[src/rtl/cram_diag_loader_pkg.sv]
// cram_diag_pkg: FSM states, default sizes and nibble-slice helpers shared by the CRAM diag loader
package cram_diag_pkg;
    localparam int unsigned NSLICE_DEF = 21;
    localparam int unsigned ADR_W_DEF = 11;
    localparam int unsigned WORD_W = 4 * NSLICE_DEF;
    typedef logic [3:0] nibble_t;
    typedef logic [4:0] slice_t;
    typedef logic [WORD_W-1:0] word_t;
    typedef enum logic [2:0] {IDLE, ADR, WSET, WSTB, WHLD, RSTB, RSMP, DONE} state_t;
    function automatic nibble_t slice_get(input word_t w, input slice_t k);
        return w[4*k +: 4];
    endfunction
    function automatic word_t slice_put(input word_t w, input slice_t k, input nibble_t n);
        word_t r;
        r = w;
        r[4*k +: 4] = n;
        return r;
    endfunction
endpackage

[src/rtl/cram_diag_loader_strobe_timer.sv]
// cram_strobe_timer: loadable down-counter flagging the final cycle of a CYC-long diag strobe
module cram_strobe_timer #(
    parameter int unsigned CYC = 2
) (
    input  logic clk,
    input  logic rst,
    input  logic load,
    output logic last
);
    localparam int unsigned CW = CYC > 1 ? $clog2(CYC) : 1;
    logic [CW-1:0] cnt_q, cnt_d;
    always_comb cnt_d = load ? CW'(CYC - 1) : (cnt_q != '0 ? cnt_q - CW'(1) : cnt_q);
    always_ff @(posedge clk) begin
        if (rst) cnt_q <= '0;
        else cnt_q <= cnt_d;
    end
    assign last = cnt_q == '0;
endmodule

[src/rtl/cram_diag_loader.sv]
// cram_diag_loader: slice-serial CRAM microword write/read sequencer; CRAM_VERIFY_EN adds a readback verify pass after writes
module cram_diag_loader
    import cram_diag_pkg::*;
#(
    parameter int unsigned NSLICE = NSLICE_DEF,
    parameter int unsigned ADR_W = ADR_W_DEF,
    parameter int unsigned STROBE_CYC = 2
) (
    input  logic                  clk_h,
    input  logic                  mr_reset_h,
    input  logic                  req_valid,
    output logic                  req_ready,
    input  logic                  req_write,
    input  logic [ADR_W-1:0]      req_adr,
    input  logic [4*NSLICE-1:0]   req_data,
    output logic                  rsp_valid,
    output logic [4*NSLICE-1:0]   rsp_data,
    output logic                  rsp_err,
    output logic [ADR_W-1:0]      cra_adr_d_h,
    output logic [4:0]            slice_sel_h,
    output logic                  diag_load_func_l,
    output logic                  diag_read_func_l,
    output logic [3:0]            ebus_d_out_h,
    output logic                  ebus_d_oe_h,
    input  logic [3:0]            ebus_d_in_h
);
    localparam int unsigned W = 4 * NSLICE;
`ifdef CRAM_VERIFY_EN
    localparam bit VERIFY_EN = 1'b1;
`else
    localparam bit VERIFY_EN = 1'b0;
`endif
    localparam slice_t LAST = slice_t'(NSLICE - 1);

    state_t state_q, state_d;
    logic [ADR_W-1:0] adr_q, adr_d;
    logic [W-1:0] wdata_q, wdata_d, rdata_q, rdata_d;
    logic wr_q, wr_d, err_q, err_d, ready_q, ready_d, rsp_valid_q, rsp_valid_d;
    logic load_l_q, load_l_d, read_l_q, read_l_d, oe_q, oe_d;
    nibble_t dout_q, dout_d;
    slice_t slice_q, slice_d;
    logic t_load, t_last;

    cram_strobe_timer #(.CYC(STROBE_CYC)) u_timer (
        .clk  (clk_h),
        .rst  (mr_reset_h),
        .load (t_load),
        .last (t_last)
    );

    always_comb begin
        state_d = state_q;
        adr_d = adr_q;
        wdata_d = wdata_q;
        rdata_d = rdata_q;
        wr_d = wr_q;
        err_d = err_q;
        slice_d = slice_q;
        case (state_q)
            IDLE: if (req_valid && ready_q) begin
                state_d = ADR;
                adr_d = req_adr;
                wdata_d = req_data;
                wr_d = req_write;
                rdata_d = '0;
                err_d = 1'b0;
                slice_d = '0;
            end
            ADR: state_d = wr_q ? WSET : RSTB;
            WSET: state_d = WSTB;
            WSTB: state_d = t_last ? WHLD : WSTB;
            WHLD: begin
                state_d = slice_q != LAST ? WSET : (VERIFY_EN ? RSTB : DONE);
                slice_d = slice_q != LAST ? slice_q + 5'd1 : (VERIFY_EN ? '0 : slice_q);
            end
            RSTB: if (t_last) begin
                state_d = RSMP;
                rdata_d = W'(slice_put(word_t'(rdata_q), slice_q, ebus_d_in_h));
                // Only a write's readback pass is compared; plain reads never flag an error.
                err_d = err_q | (wr_q & VERIFY_EN & (ebus_d_in_h != slice_get(word_t'(wdata_q), slice_q)));
            end
            RSMP: begin
                state_d = slice_q == LAST ? DONE : RSTB;
                slice_d = slice_q == LAST ? slice_q : slice_q + 5'd1;
            end
            DONE: state_d = IDLE;
            default: state_d = IDLE;
        endcase
        t_load = (state_d == WSTB || state_d == RSTB) && state_d != state_q;
        ready_d = state_d == IDLE;
        rsp_valid_d = state_d == DONE;
        load_l_d = state_d != WSTB;
        read_l_d = state_d != RSTB;
        oe_d = state_d inside {WSET, WSTB, WHLD};
        dout_d = oe_d ? slice_get(word_t'(wdata_d), slice_d) : dout_q;
    end

    always_ff @(posedge clk_h) begin
        if (mr_reset_h) begin
            state_q <= IDLE;
            adr_q <= '0;
            wdata_q <= '0;
            rdata_q <= '0;
            wr_q <= 1'b0;
            err_q <= 1'b0;
            slice_q <= '0;
            ready_q <= 1'b0;
            rsp_valid_q <= 1'b0;
            load_l_q <= 1'b1;
            read_l_q <= 1'b1;
            oe_q <= 1'b0;
            dout_q <= '0;
        end else begin
            state_q <= state_d;
            adr_q <= adr_d;
            wdata_q <= wdata_d;
            rdata_q <= rdata_d;
            wr_q <= wr_d;
            err_q <= err_d;
            slice_q <= slice_d;
            ready_q <= ready_d;
            rsp_valid_q <= rsp_valid_d;
            load_l_q <= load_l_d;
            read_l_q <= read_l_d;
            oe_q <= oe_d;
            dout_q <= dout_d;
        end
    end

    assign req_ready = ready_q;
    assign rsp_valid = rsp_valid_q;
    assign rsp_data = rdata_q;
    assign rsp_err = err_q;
    assign cra_adr_d_h = adr_q;
    assign slice_sel_h = slice_q;
    assign diag_load_func_l = load_l_q;
    assign diag_read_func_l = read_l_q;
    assign ebus_d_out_h = dout_q;
    assign ebus_d_oe_h = oe_q;
endmodule

[config.mk]
export PLATFORM = ihp-sg13g2
export DESIGN_NAME = cram_diag_loader
export DESIGN_NICKNAME = d
export VERILOG_FILES = /design/src/rtl/cram_diag_loader_pkg.sv /design/src/rtl/cram_diag_loader_strobe_timer.sv /design/src/rtl/cram_diag_loader.sv
export SDC_FILE = /design/constraint.sdc
export NUM_CORES = 1
export LEC_CHECK = 0
export BUFFER_PORTS_ARGS = -buffer_cell sg13g2_buf_4
export CAP_MARGIN = 30
export CORE_MARGIN = 22
export CORE_UTILIZATION = 51
export DETAILED_ROUTE_END_ITERATION = 10
export GPL_TIMING_DRIVEN = 1
export PLACE_DENSITY = 0.82
export SYNTH_ARGS = -nofsm -noshare
export SYNTH_HDL_FRONTEND = slang
export SYNTH_SLANG_ARGS = --single-unit
[constraint.sdc]
create_clock -name clk_h -period 2.8 [get_ports clk_h]
set_input_delay 0.84 -clock clk_h [delete_from_list [all_inputs] [get_ports clk_h]]
set_output_delay 0.84 -clock clk_h [all_outputs]
set_load 0.03 [all_outputs]
==> flow_summary.ini, run 1 <==
[place]
numPortBuffers = 211
dp.final_hpwl_mm = 34.0
place.detailed.instances = 1530
post-place-ws_ps = 277
place.gp.congestion = 0.573
dpl_cell_area_sq_um = 22600

[status]
run_status = complete, but fails checks
failed_checks = fanout limit

[final_layout]
syn_to_final_growth_pct = 33.5
layout.nets = 1684
drive_gt1_share_pct = 17.3
antennaDiodeCount = 0
instances_no_fill = 1585
most-common-layout-cells = nand2_1 (249), buf_4 (212), dfrbpq_1 (198), tiehi (198), a21oi_1 (182)
layout.cells.most_common = nand2_1
postLayoutCellArea_sq_um = 24100

[synthesis]
synth_comb_area_leader = simple AND/OR/NAND/NOR gates
post_synth_instance_area_sq_um = 18100
synthesis.instances = 1112
synth_xor_area_share_pct = 0.241
synth_compound_area_share_pct = 12.7
synth.yosys.warnings = 1
netlist-cell-type-count = 35
synth_simple_gate_area_share_pct = 23.9
register_bit_total_from_synthesis = 198
yosys_most_used_dff = dfrbpq_1
ys_seq_area_share_pct = 53.7
average_cell_area_after_synthesis_sq_um = 16.2
synth.mux.area_fraction_pct = 4.49

[clock_tree]
cts_buffers = 49
clk_latency_ps = 370
numClockSinks = 198
clk_pin_slew_ps = 30
postCtsResizedCells = 0
cts_setup_buffers = 0
max-clock-path-buffers = 3
ctsHoldBuffers = 0
htreeDepth = 5
cts_tree = built
clock_tree.root_cell = buf_8

[timing]
slew_headroom_pct = 80.0
fanout_violations = 1
setup_viol = 0
finalHoldViolCount = 0
min_period_over_period_pct = 77.7
period_minus_slack_ps = 2180
fmax_ghz = 0.460
timing.clock.skew_ps = 5.90
tns_ps = 0
worst_slew_pin_slew_ps = 501
setup_repair_after_global_routing_missed_its_margin = false
drv_slew = 0
finalWorstSetupSlack_ps = 625

[global_routing]
number_of_antenna_violations_at_the_first_check_in_global_routing = 0
grt_resource_usage_total_pct = 10.3
grt_start_max_net_pins = 17
grt-ovfl-total = 0
grt_first_pass_wirelength_mm = 64.7
first_global_vias = 9187

[power]
p_leak_uw = 0.829
design_power_total_uw = 7200
powerDensity_nw_per_um2 = 298
irDropWorstVdd_v = 0.0134

[drt]
total_number_of_vias = 9113
ant_nets = 0
via_per_inst = 5.75
remaining_drc_errors = 0
drt_first_iter_violations = 533
drtPass1Iterations = 5
wl_mm = 42.0
avgRoutedWirePerCell_um = 26.5

[min_path]
hp-class = flop to flop
min-delay-start = wdata_q[3]$_SDFF_PP0_

[setup_path]
critical_path_buf_inv_count = 3
setup.worst_path.class = input pin to flop
worst_setup_path_startpoint = req_valid
crit_chain = buf_4, nand3b_1, a21o_1, a22oi_1, buf_1, inv_1, nor3_1, nor2b_1, nor4_1, a221oi_1
cpMaxStageDelayCell = nor3_1
crit_fanout = 6
critical_path_arrival_ps = 2410
worst_path_dominant_cell_family = simple AND/OR/NAND/NOR gates
required_ps = 3030
worstSetupStartpointType = input pin
rr_startpoint = slice_sel_h[2]$_SDFF_PP0_
cp_capture_type = flop
crit_path_max_incr_delay_ps = 270

[floorplanning]
tap-cell-count = 0
effective_utilization_at_floorplan_pct = 52.0
chipWidth_um = 232
io_pins = 213
die_height_um = 232
rows = 49
floorplan.core_area_sq_um = 34800
die-area_sq_um = 53900

[run]
maxCapViolations = 0
[cell usage after synthesis, types with 15 or more instances]
master,n,share of area [%]
a21oi_1,182,9.1
a221oi_1,18,1.4
a22oi_1,16,0.96
buf_1,76,3.1
buf_2,22,1.1
dfrbpq_1,198,54
mux2_1,30,3.0
nand2_1,249,10
nand2b_1,18,0.90
nand3_1,46,2.3
nand4_1,22,1.3
nor2_1,65,2.6
nor2b_1,21,1.1
nor3_1,38,1.9
o21ai_1,15,0.75
or2_1,24,1.2
[path summary, 6_finish.rpt]
check / slack [ps] / cells after the start / to
setup / recovery: 620 / 10 / ebus_d_out_h[3]$_SDFFE_PP0P_
hold / removal: 300 / 2 / wdata_q[3]$_SDFF_PP0_
setup reg to reg: 710 / 8 / ebus_d_out_h[2]$_SDFFE_PP0P_
hold reg to reg: 300 / 2 / wdata_q[3]$_SDFF_PP0_
[sequential cells by signal, summed over array words and instances (netlist names), 3 cells and up]
register,count
rsp_data,84
wdata_q,84
cra_adr_d_h,11
slice_sel_h,5
ebus_d_out_h,4
state_q,3
[per-stage QoR]
step | hold slack [ps] | util (%)
finish | 297 | 69.4
global route | 308 | 69.4
CTS | 300 | 69.4
detailed placement | 291 | 65.0
global placement | 287 | 65.0
floorplan | 276 | -
[worst min-delay path, cell delays in order (launching register included)]
cell and delay (ps):
dfrbpq_1 180, nand2_1 30, a21oi_1 50
[power breakdown]
| group | total (uW) | internal (uW) | switching (uW) |
|---|---|---|---|
| logic | 608 | 245 | 363 |
| clock network | 2550 | 1700 | 846 |
| registers | 4040 | 3990 | 49.7 |
[kinds of logic (layout without fill, tap and decap cells)]
family          Yosys count  in the layout
compound gates          237            237
xor+xnor                  3              3
buf+inv                 113            389
flops                   198            198
mux                      37             37
other cells               2            199
simple gates            522            522
[layer usage]
layer   track usage (%)  wire length [um]
Metal3             15.3             17800
Metal4            0.203              1670
Metal2             27.0             22500
Metal5                0                 0
[final cells by class]
class | count | area [sq um]
Inverter | 11 | 59.9
Clock inverter | 6 | 32.7
Clock buffer | 49 | 1500
Timing Repair Buffer | 323 | 3910
Sequential cell | 198 | 9700
Tie cell | 199 | 1440
Fill cell | 1636 | 10600
Multi-Input combinational cell | 799 | 7470
Power figures use the tool's default switching activity.
==> run 2, diff against run 1 <==
--- a/config.mk
+++ b/config.mk
@@ -5,13 +5,14 @@
 export SDC_FILE = /design/constraint.sdc
 export NUM_CORES = 1
 export LEC_CHECK = 0
+export ABC_AREA = 1
 export BUFFER_PORTS_ARGS = -buffer_cell sg13g2_buf_4
 export CAP_MARGIN = 30
 export CORE_MARGIN = 22
 export CORE_UTILIZATION = 51
 export DETAILED_ROUTE_END_ITERATION = 10
 export GPL_TIMING_DRIVEN = 1
-export PLACE_DENSITY = 0.82
+export PLACE_DENSITY = 0.85
 export SYNTH_ARGS = -nofsm -noshare
 export SYNTH_HDL_FRONTEND = slang
 export SYNTH_SLANG_ARGS = --single-unit
==> constraint.sdc (replaced) <==
create_clock -name clk_h -period 1.8 [get_ports clk_h]
set_input_delay 0.54 -clock clk_h [delete_from_list [all_inputs] [get_ports clk_h]]
set_output_delay 0.54 -clock clk_h [all_outputs]
set_load 0.03 [all_outputs]
==> flow_summary.ini, run 2 <==
[final_layout]
syn_to_final_growth_pct = 37.7
fillerInstances = 1652
layout.nets = 1941
layout.core_utilization_pct = 71.2
most-common-layout-cells = buf_4 (230), tiehi (198), dfrbpq_1 (197), nand2_1 (196), buf_1 (167)
antennaDiodeCount = 0
layout.cells.most_common = buf_4
postLayoutCellArea_sq_um = 25700
drive_gt1_share_pct = 19.1

[floorplanning]
io_pins = 213
die-area_sq_um = 55400
chipWidth_um = 235
floorplan.core_area_sq_um = 36100
tap-cell-count = 0
die_height_um = 235
effective_utilization_at_floorplan_pct = 51.7
rows = 50

[synthesis]
average_cell_area_after_synthesis_sq_um = 14.9
synth_commonest_cells = dfrbpq_1 (198), nand2_1 (196), nor2_1 (138)
synth.most_common_cell = dfrbpq_1
synth.top_cell.area_share_pct = 52.0
ys_seq_area_share_pct = 52.0
netlist-cell-type-count = 31
synth.yosys.warnings = 1
synthesis.instances = 1254
register_bit_total_from_synthesis = 198
synth_top_cells_by_area = dfrbpq_1 (52%), nand2_1 (7.6%), a21oi_1 (6.1%)
yosys_most_used_dff = dfrbpq_1
yosysTopAreaCell = dfrbpq_1
post_synth_instance_area_sq_um = 18700

[clock_tree]
max-clock-path-buffers = 3
cts_buffers = 49
clk_pin_slew_ps = 30
htreeDepth = 5
ctsHoldBuffers = 0
clk_latency_ps = 370
clock_tree.root_cell = buf_8
numClockSinks = 198
cts_tree = built

[timing]
min_period_over_period_pct = 95.0
fmax_ghz = 0.585
fanout_violations = 1
tns_ps = 0
setup_viol = 0
worst_slew_pin_slew_ps = 297
timing.clock.skew_ps = 8.54
finalWorstSetupSlack_ps = 89.5
period_minus_slack_ps = 1710
drv_slew = 0
setup_repair_after_global_routing_missed_its_margin = true
slew_headroom_pct = 88.2
finalHoldViolCount = 0

[drt]
avgRoutedWirePerCell_um = 25.1
drtPass1Iterations = 4
via_per_inst = 5.56
wl_mm = 46.3
ant_nets = 0
detailroute.wirelength.metal3_mm = 18.7
remaining_drc_errors = 0
drt_first_iter_violations = 712
metal4RoutedLength_mm = 2.98
total_number_of_vias = 10200
routed_length_on_metal2_mm = 24.5

[setup_path]
worstSetupStartpointType = flop
worst-r2r-setup-slack_ps = 90
worst_path_dominant_cell_family = simple AND/OR/NAND/NOR gates
setup.worst_path.class = flop to flop
crit_chain = nor2_2, nand3_1, buf_8, buf_4, buf_4, o21ai_1, a21oi_1, nand2_1, nand3_1, nand3_1, nand2_1, nand2_1, a21oi_1
crit_path_max_incr_delay_ps = 230
critical_path_buf_inv_count = 3
required_ps = 2050
crit_fanout = 7
rr_startpoint = state_q[0]$_SDFF_PP0_
critical_path_arrival_ps = 1960
cpMaxStageDelayCell = dfrbpq_1
r2r_end = ebus_d_out_h[2]$_SDFFE_PP0P_
cp_capture_type = flop
ff2ff_path_depth = 13

[place]
dp.final_hpwl_mm = 37.4
place.gp.congestion = 0.558
numPortBuffers = 211
post-place-ws_ps = -139
dpl_cell_area_sq_um = 24100

[run]
maxCapViolations = 0

[power]
irDropWorstVdd_v = 0.00920
p_leak_uw = 0.847
powerDensity_nw_per_um2 = 623

[min_path]
hp-class = flop to flop
min_path_cells = 2
min-delay-start = cra_adr_d_h[6]$_SDFFE_PP0P_
holdPathEnd = cra_adr_d_h[6]$_SDFFE_PP0P_

[status]
failed_checks = fanout limit
run_status = complete, but fails checks

[global_routing]
number_of_antenna_violations_at_the_first_check_in_global_routing = 0
grt_start_max_net_pins = 17
grt_resource_usage_total_pct = 11.1
grt-ovfl-total = 0
grt_first_pass_wirelength_mm = 70.6
first_global_vias = 10100
==> run 2: how the worst max path moves through the flow <==
| stage | start | to | slack (ps) | cells after the start |
|---|---|---|---|---|
| after floorplan | req_valid | ebus_d_out_h[0]$_SDFFE_PP0P_ | 120 | 14 |
| after global placement | req_valid | ebus_d_out_h[2]$_SDFFE_PP0P_ | -120 | 18 |
| after detailed placement | req_valid | ebus_d_out_h[1]$_SDFFE_PP0P_ | -140 | 18 |
| after CTS | slice_sel_h[0]$_SDFF_PP0_ | rsp_data[21]$_SDFFE_PP0P_ | 90 | 10 |
| after global routing | state_q[0]$_SDFF_PP0_ | ebus_d_out_h[2]$_SDFFE_PP0P_ | -40 | 13 |
| final | state_q[0]$_SDFF_PP0_ | ebus_d_out_h[2]$_SDFFE_PP0P_ | 90 | 13 |
==> run 2: area by class of cell <==
type | instances | area (sq um) | area share [%]
clock inverter | 6 | 32.7 | 0.127
multi-input combinational | 860 | 7400 | 28.8
tie | 199 | 1440 | 5.62
timing repair buffer | 421 | 4980 | 19.4
inverter | 109 | 640 | 2.49
clock buffer | 49 | 1500 | 5.85
sequential | 198 | 9700 | 37.7
==> run 2: cell families after synthesis <==
family / share of synthesized area [%]
flops: 52.0
compound gates: 11.9
other cells: 0.0778
xor+xnor: 0.233
buf+inv: 8.28
simple gates: 27.5
==> run 2: routing by layer <==
layer | vias up | part of all wire [%] | track usage, %
Metal1 | 5247 | - | -
Metal2 | 4513 | 53 | 29.2
Metal3 | 476 | 40 | 15.9
Metal4 | 8 | 6.4 | 0.671
Metal5 | - | 0.22 | 0
==> run 2: worst register-to-register path, stage by stage, from the launching register on <==
cell and delay [ps]:
dfrbpq_1 230, nor2_2 170, nand3_1 170, buf_8 130, buf_4 90, buf_4 90
o21ai_1 170, a21oi_1 130, nand2_1 70, nand3_1 120, nand3_1 70, nand2_1 50
nand2_1 40, a21oi_1 60
==> run 2: power by group <==
group	internal (uW)	switching [uW]
clock network	2650	1360
logic	1860	2740
registers	7150	244
==> run 2: per-stage QoR <==
stage               power (uW)  hold WS [ps]  std cells
floorplan                10000           281       1451
global placement         11700           277       1783
detailed placement       11900           288       1783
CTS                      15900           297       1838
global route             16700           306       1842
finish                   16000           288       1842
==> run 2: repair_timing <==
item	4_1_cts	5_1_grt
setup buffers	0	4
resized for setup	0	3
setup endpoints to repair	0	24
==> run 3, diff against run 2 <==
--- a/config.mk
+++ b/config.mk
@@ -12,6 +12,7 @@
 export CORE_UTILIZATION = 51
 export DETAILED_ROUTE_END_ITERATION = 10
 export GPL_TIMING_DRIVEN = 1
+export MAX_ROUTING_LAYER = Metal4
 export PLACE_DENSITY = 0.85
 export SYNTH_ARGS = -nofsm -noshare
 export SYNTH_HDL_FRONTEND = slang
==> flow_summary.ini, run 3 (synthesized netlist as in run 2, its figures left out) <==
[status]
run_status = complete, but fails checks
failed_checks = fanout limit

[global_routing]
number_of_antenna_violations_at_the_first_check_in_global_routing = 0
grt_first_pass_wirelength_mm = 70.7
first_global_vias = 10200
grt_start_max_net_pins = 17
grt-ovfl-total = 0
grt_resource_usage_total_pct = 15.3

[drt]
remaining_drc_errors = 0
topRoutingLayerUsed = Metal4
metal4RoutedLength_mm = 2.90
drt_first_iter_violations = 670
ant_nets = 0
routed_length_on_metal2_mm = 24.5
via_per_inst = 5.55
total_number_of_vias = 10200
drtPass1Iterations = 4
detailroute.wirelength.metal3_mm = 18.8
avgRoutedWirePerCell_um = 25.1
wl_mm = 46.3

[timing]
worst_slew_pin_slew_ps = 289
drv_slew = 0
finalHoldViolCount = 0
period_minus_slack_ps = 1690
fanout_violations = 1
timing.clock.skew_ps = 7.82
fmax_ghz = 0.593
slew_headroom_pct = 88.5
setup_viol = 0
min_period_over_period_pct = 93.7
finalWorstSetupSlack_ps = 113
setup_repair_after_global_routing_missed_its_margin = true

[clock_tree]
numClockSinks = 198
htreeDepth = 5
max-clock-path-buffers = 3
cts_buffers = 49
clk_latency_ps = 370
ctsHoldBuffers = 0
clk_pin_slew_ps = 30
cts_tree = built
clock_tree.root_cell = buf_8

[place]
dp.final_hpwl_mm = 37.4
dpl_cell_area_sq_um = 24100
place.detailed.instances = 1783
post-place-ws_ps = -139
place.gp.congestion = 0.698
numPortBuffers = 211

[final_layout]
most-common-layout-cells = buf_4 (230), tiehi (198), dfrbpq_1 (197), nand2_1 (196), buf_1 (167)
syn_to_final_growth_pct = 37.7
drive_gt1_share_pct = 19.1
postLayoutCellArea_sq_um = 25700
antennaDiodeCount = 0
layout.cells.most_common = buf_4
layout.nets = 1941
instances_no_fill = 1842

[floorplanning]
effective_utilization_at_floorplan_pct = 51.7
die-area_sq_um = 55400
die_height_um = 235
tap-cell-count = 0
rows = 50
chipWidth_um = 235
floorplan.core_area_sq_um = 36100
io_pins = 213

[setup_path]
critical_path_arrival_ps = 1930
crit_fanout = 8
cp_capture_type = flop
required_ps = 2050
setup.worst_path.class = flop to flop
worstSetupStartpointType = flop

[min_path]
hp-class = flop to flop

[power]
p_leak_uw = 0.847
powerDensity_nw_per_um2 = 622
irDropWorstVdd_v = 0.00914

[run]
maxCapViolations = 0
==> run 3: power breakdown <==
group          switching [uW]  internal (uW)  total, uW
logic                    2730           1860       4590
registers                 247           7150       7400
clock network            1350           2650       4000
==> run 3: stage by stage <==
step	util (%)	total power, uW	hold slack (ps)	setup TNS, ps
global route	71.2	16700	307	-75.7
floorplan	-	10000	281	0
global placement	66.8	11700	277	-571
CTS	71.1	15900	297	0
finish	71.2	16000	288	0
detailed placement	66.8	11900	288	-1200
==> run 3: per-layer routing <==
| metal | vias to the layer above | track usage, % |
|---|---|---|
| Metal5 | - | - |
| Metal4 | 0 | 0.719 |
| Metal3 | 465 | 15.9 |
| Metal2 | 4509 | 29.2 |
| Metal1 | 5242 | - |
==> run 3: repair_timing <==
action	in CTS	in global routing
resized for setup	0	3
setup buffers	0	4
endpoints found under the setup margin	0	25
==> run 3: cell type report <==
cell class	count	area, sq um
Multi-Input combinational cell	860	7400
Clock inverter	6	32.7
Sequential cell	198	9700
Timing Repair Buffer	421	4980
Inverter	109	640
Fill cell	1652	10400
Clock buffer	49	1500
Tie cell	199	1440
==> run 3: worst max-delay path, cell delays in order, from the launching register on <==
cell and delay [ps]:
dfrbpq_1 230, nor2_2 160, buf_1 170, buf_2 160, nand4_1 240, nand2_1 120
nand3_1 100, nand3_1 60, nand3_1 100, nand3_1 70, nand2_1 50, nand2_1 40
a21oi_1 70
==> run 3: final timing paths <==
kind / startpoint / to / slack, ps / depth (start not counted)
hold / removal: cra_adr_d_h[6]$_SDFFE_PP0P_ / cra_adr_d_h[6]$_SDFFE_PP0P_ / 290 / 2
setup reg to reg: state_q[0]$_SDFF_PP0_ / ebus_d_out_h[0]$_SDFFE_PP0P_ / 110 / 12
setup / recovery: state_q[0]$_SDFF_PP0_ / ebus_d_out_h[0]$_SDFFE_PP0P_ / 110 / 12
hold reg to reg: cra_adr_d_h[6]$_SDFFE_PP0P_ / cra_adr_d_h[6]$_SDFFE_PP0P_ / 290 / 2
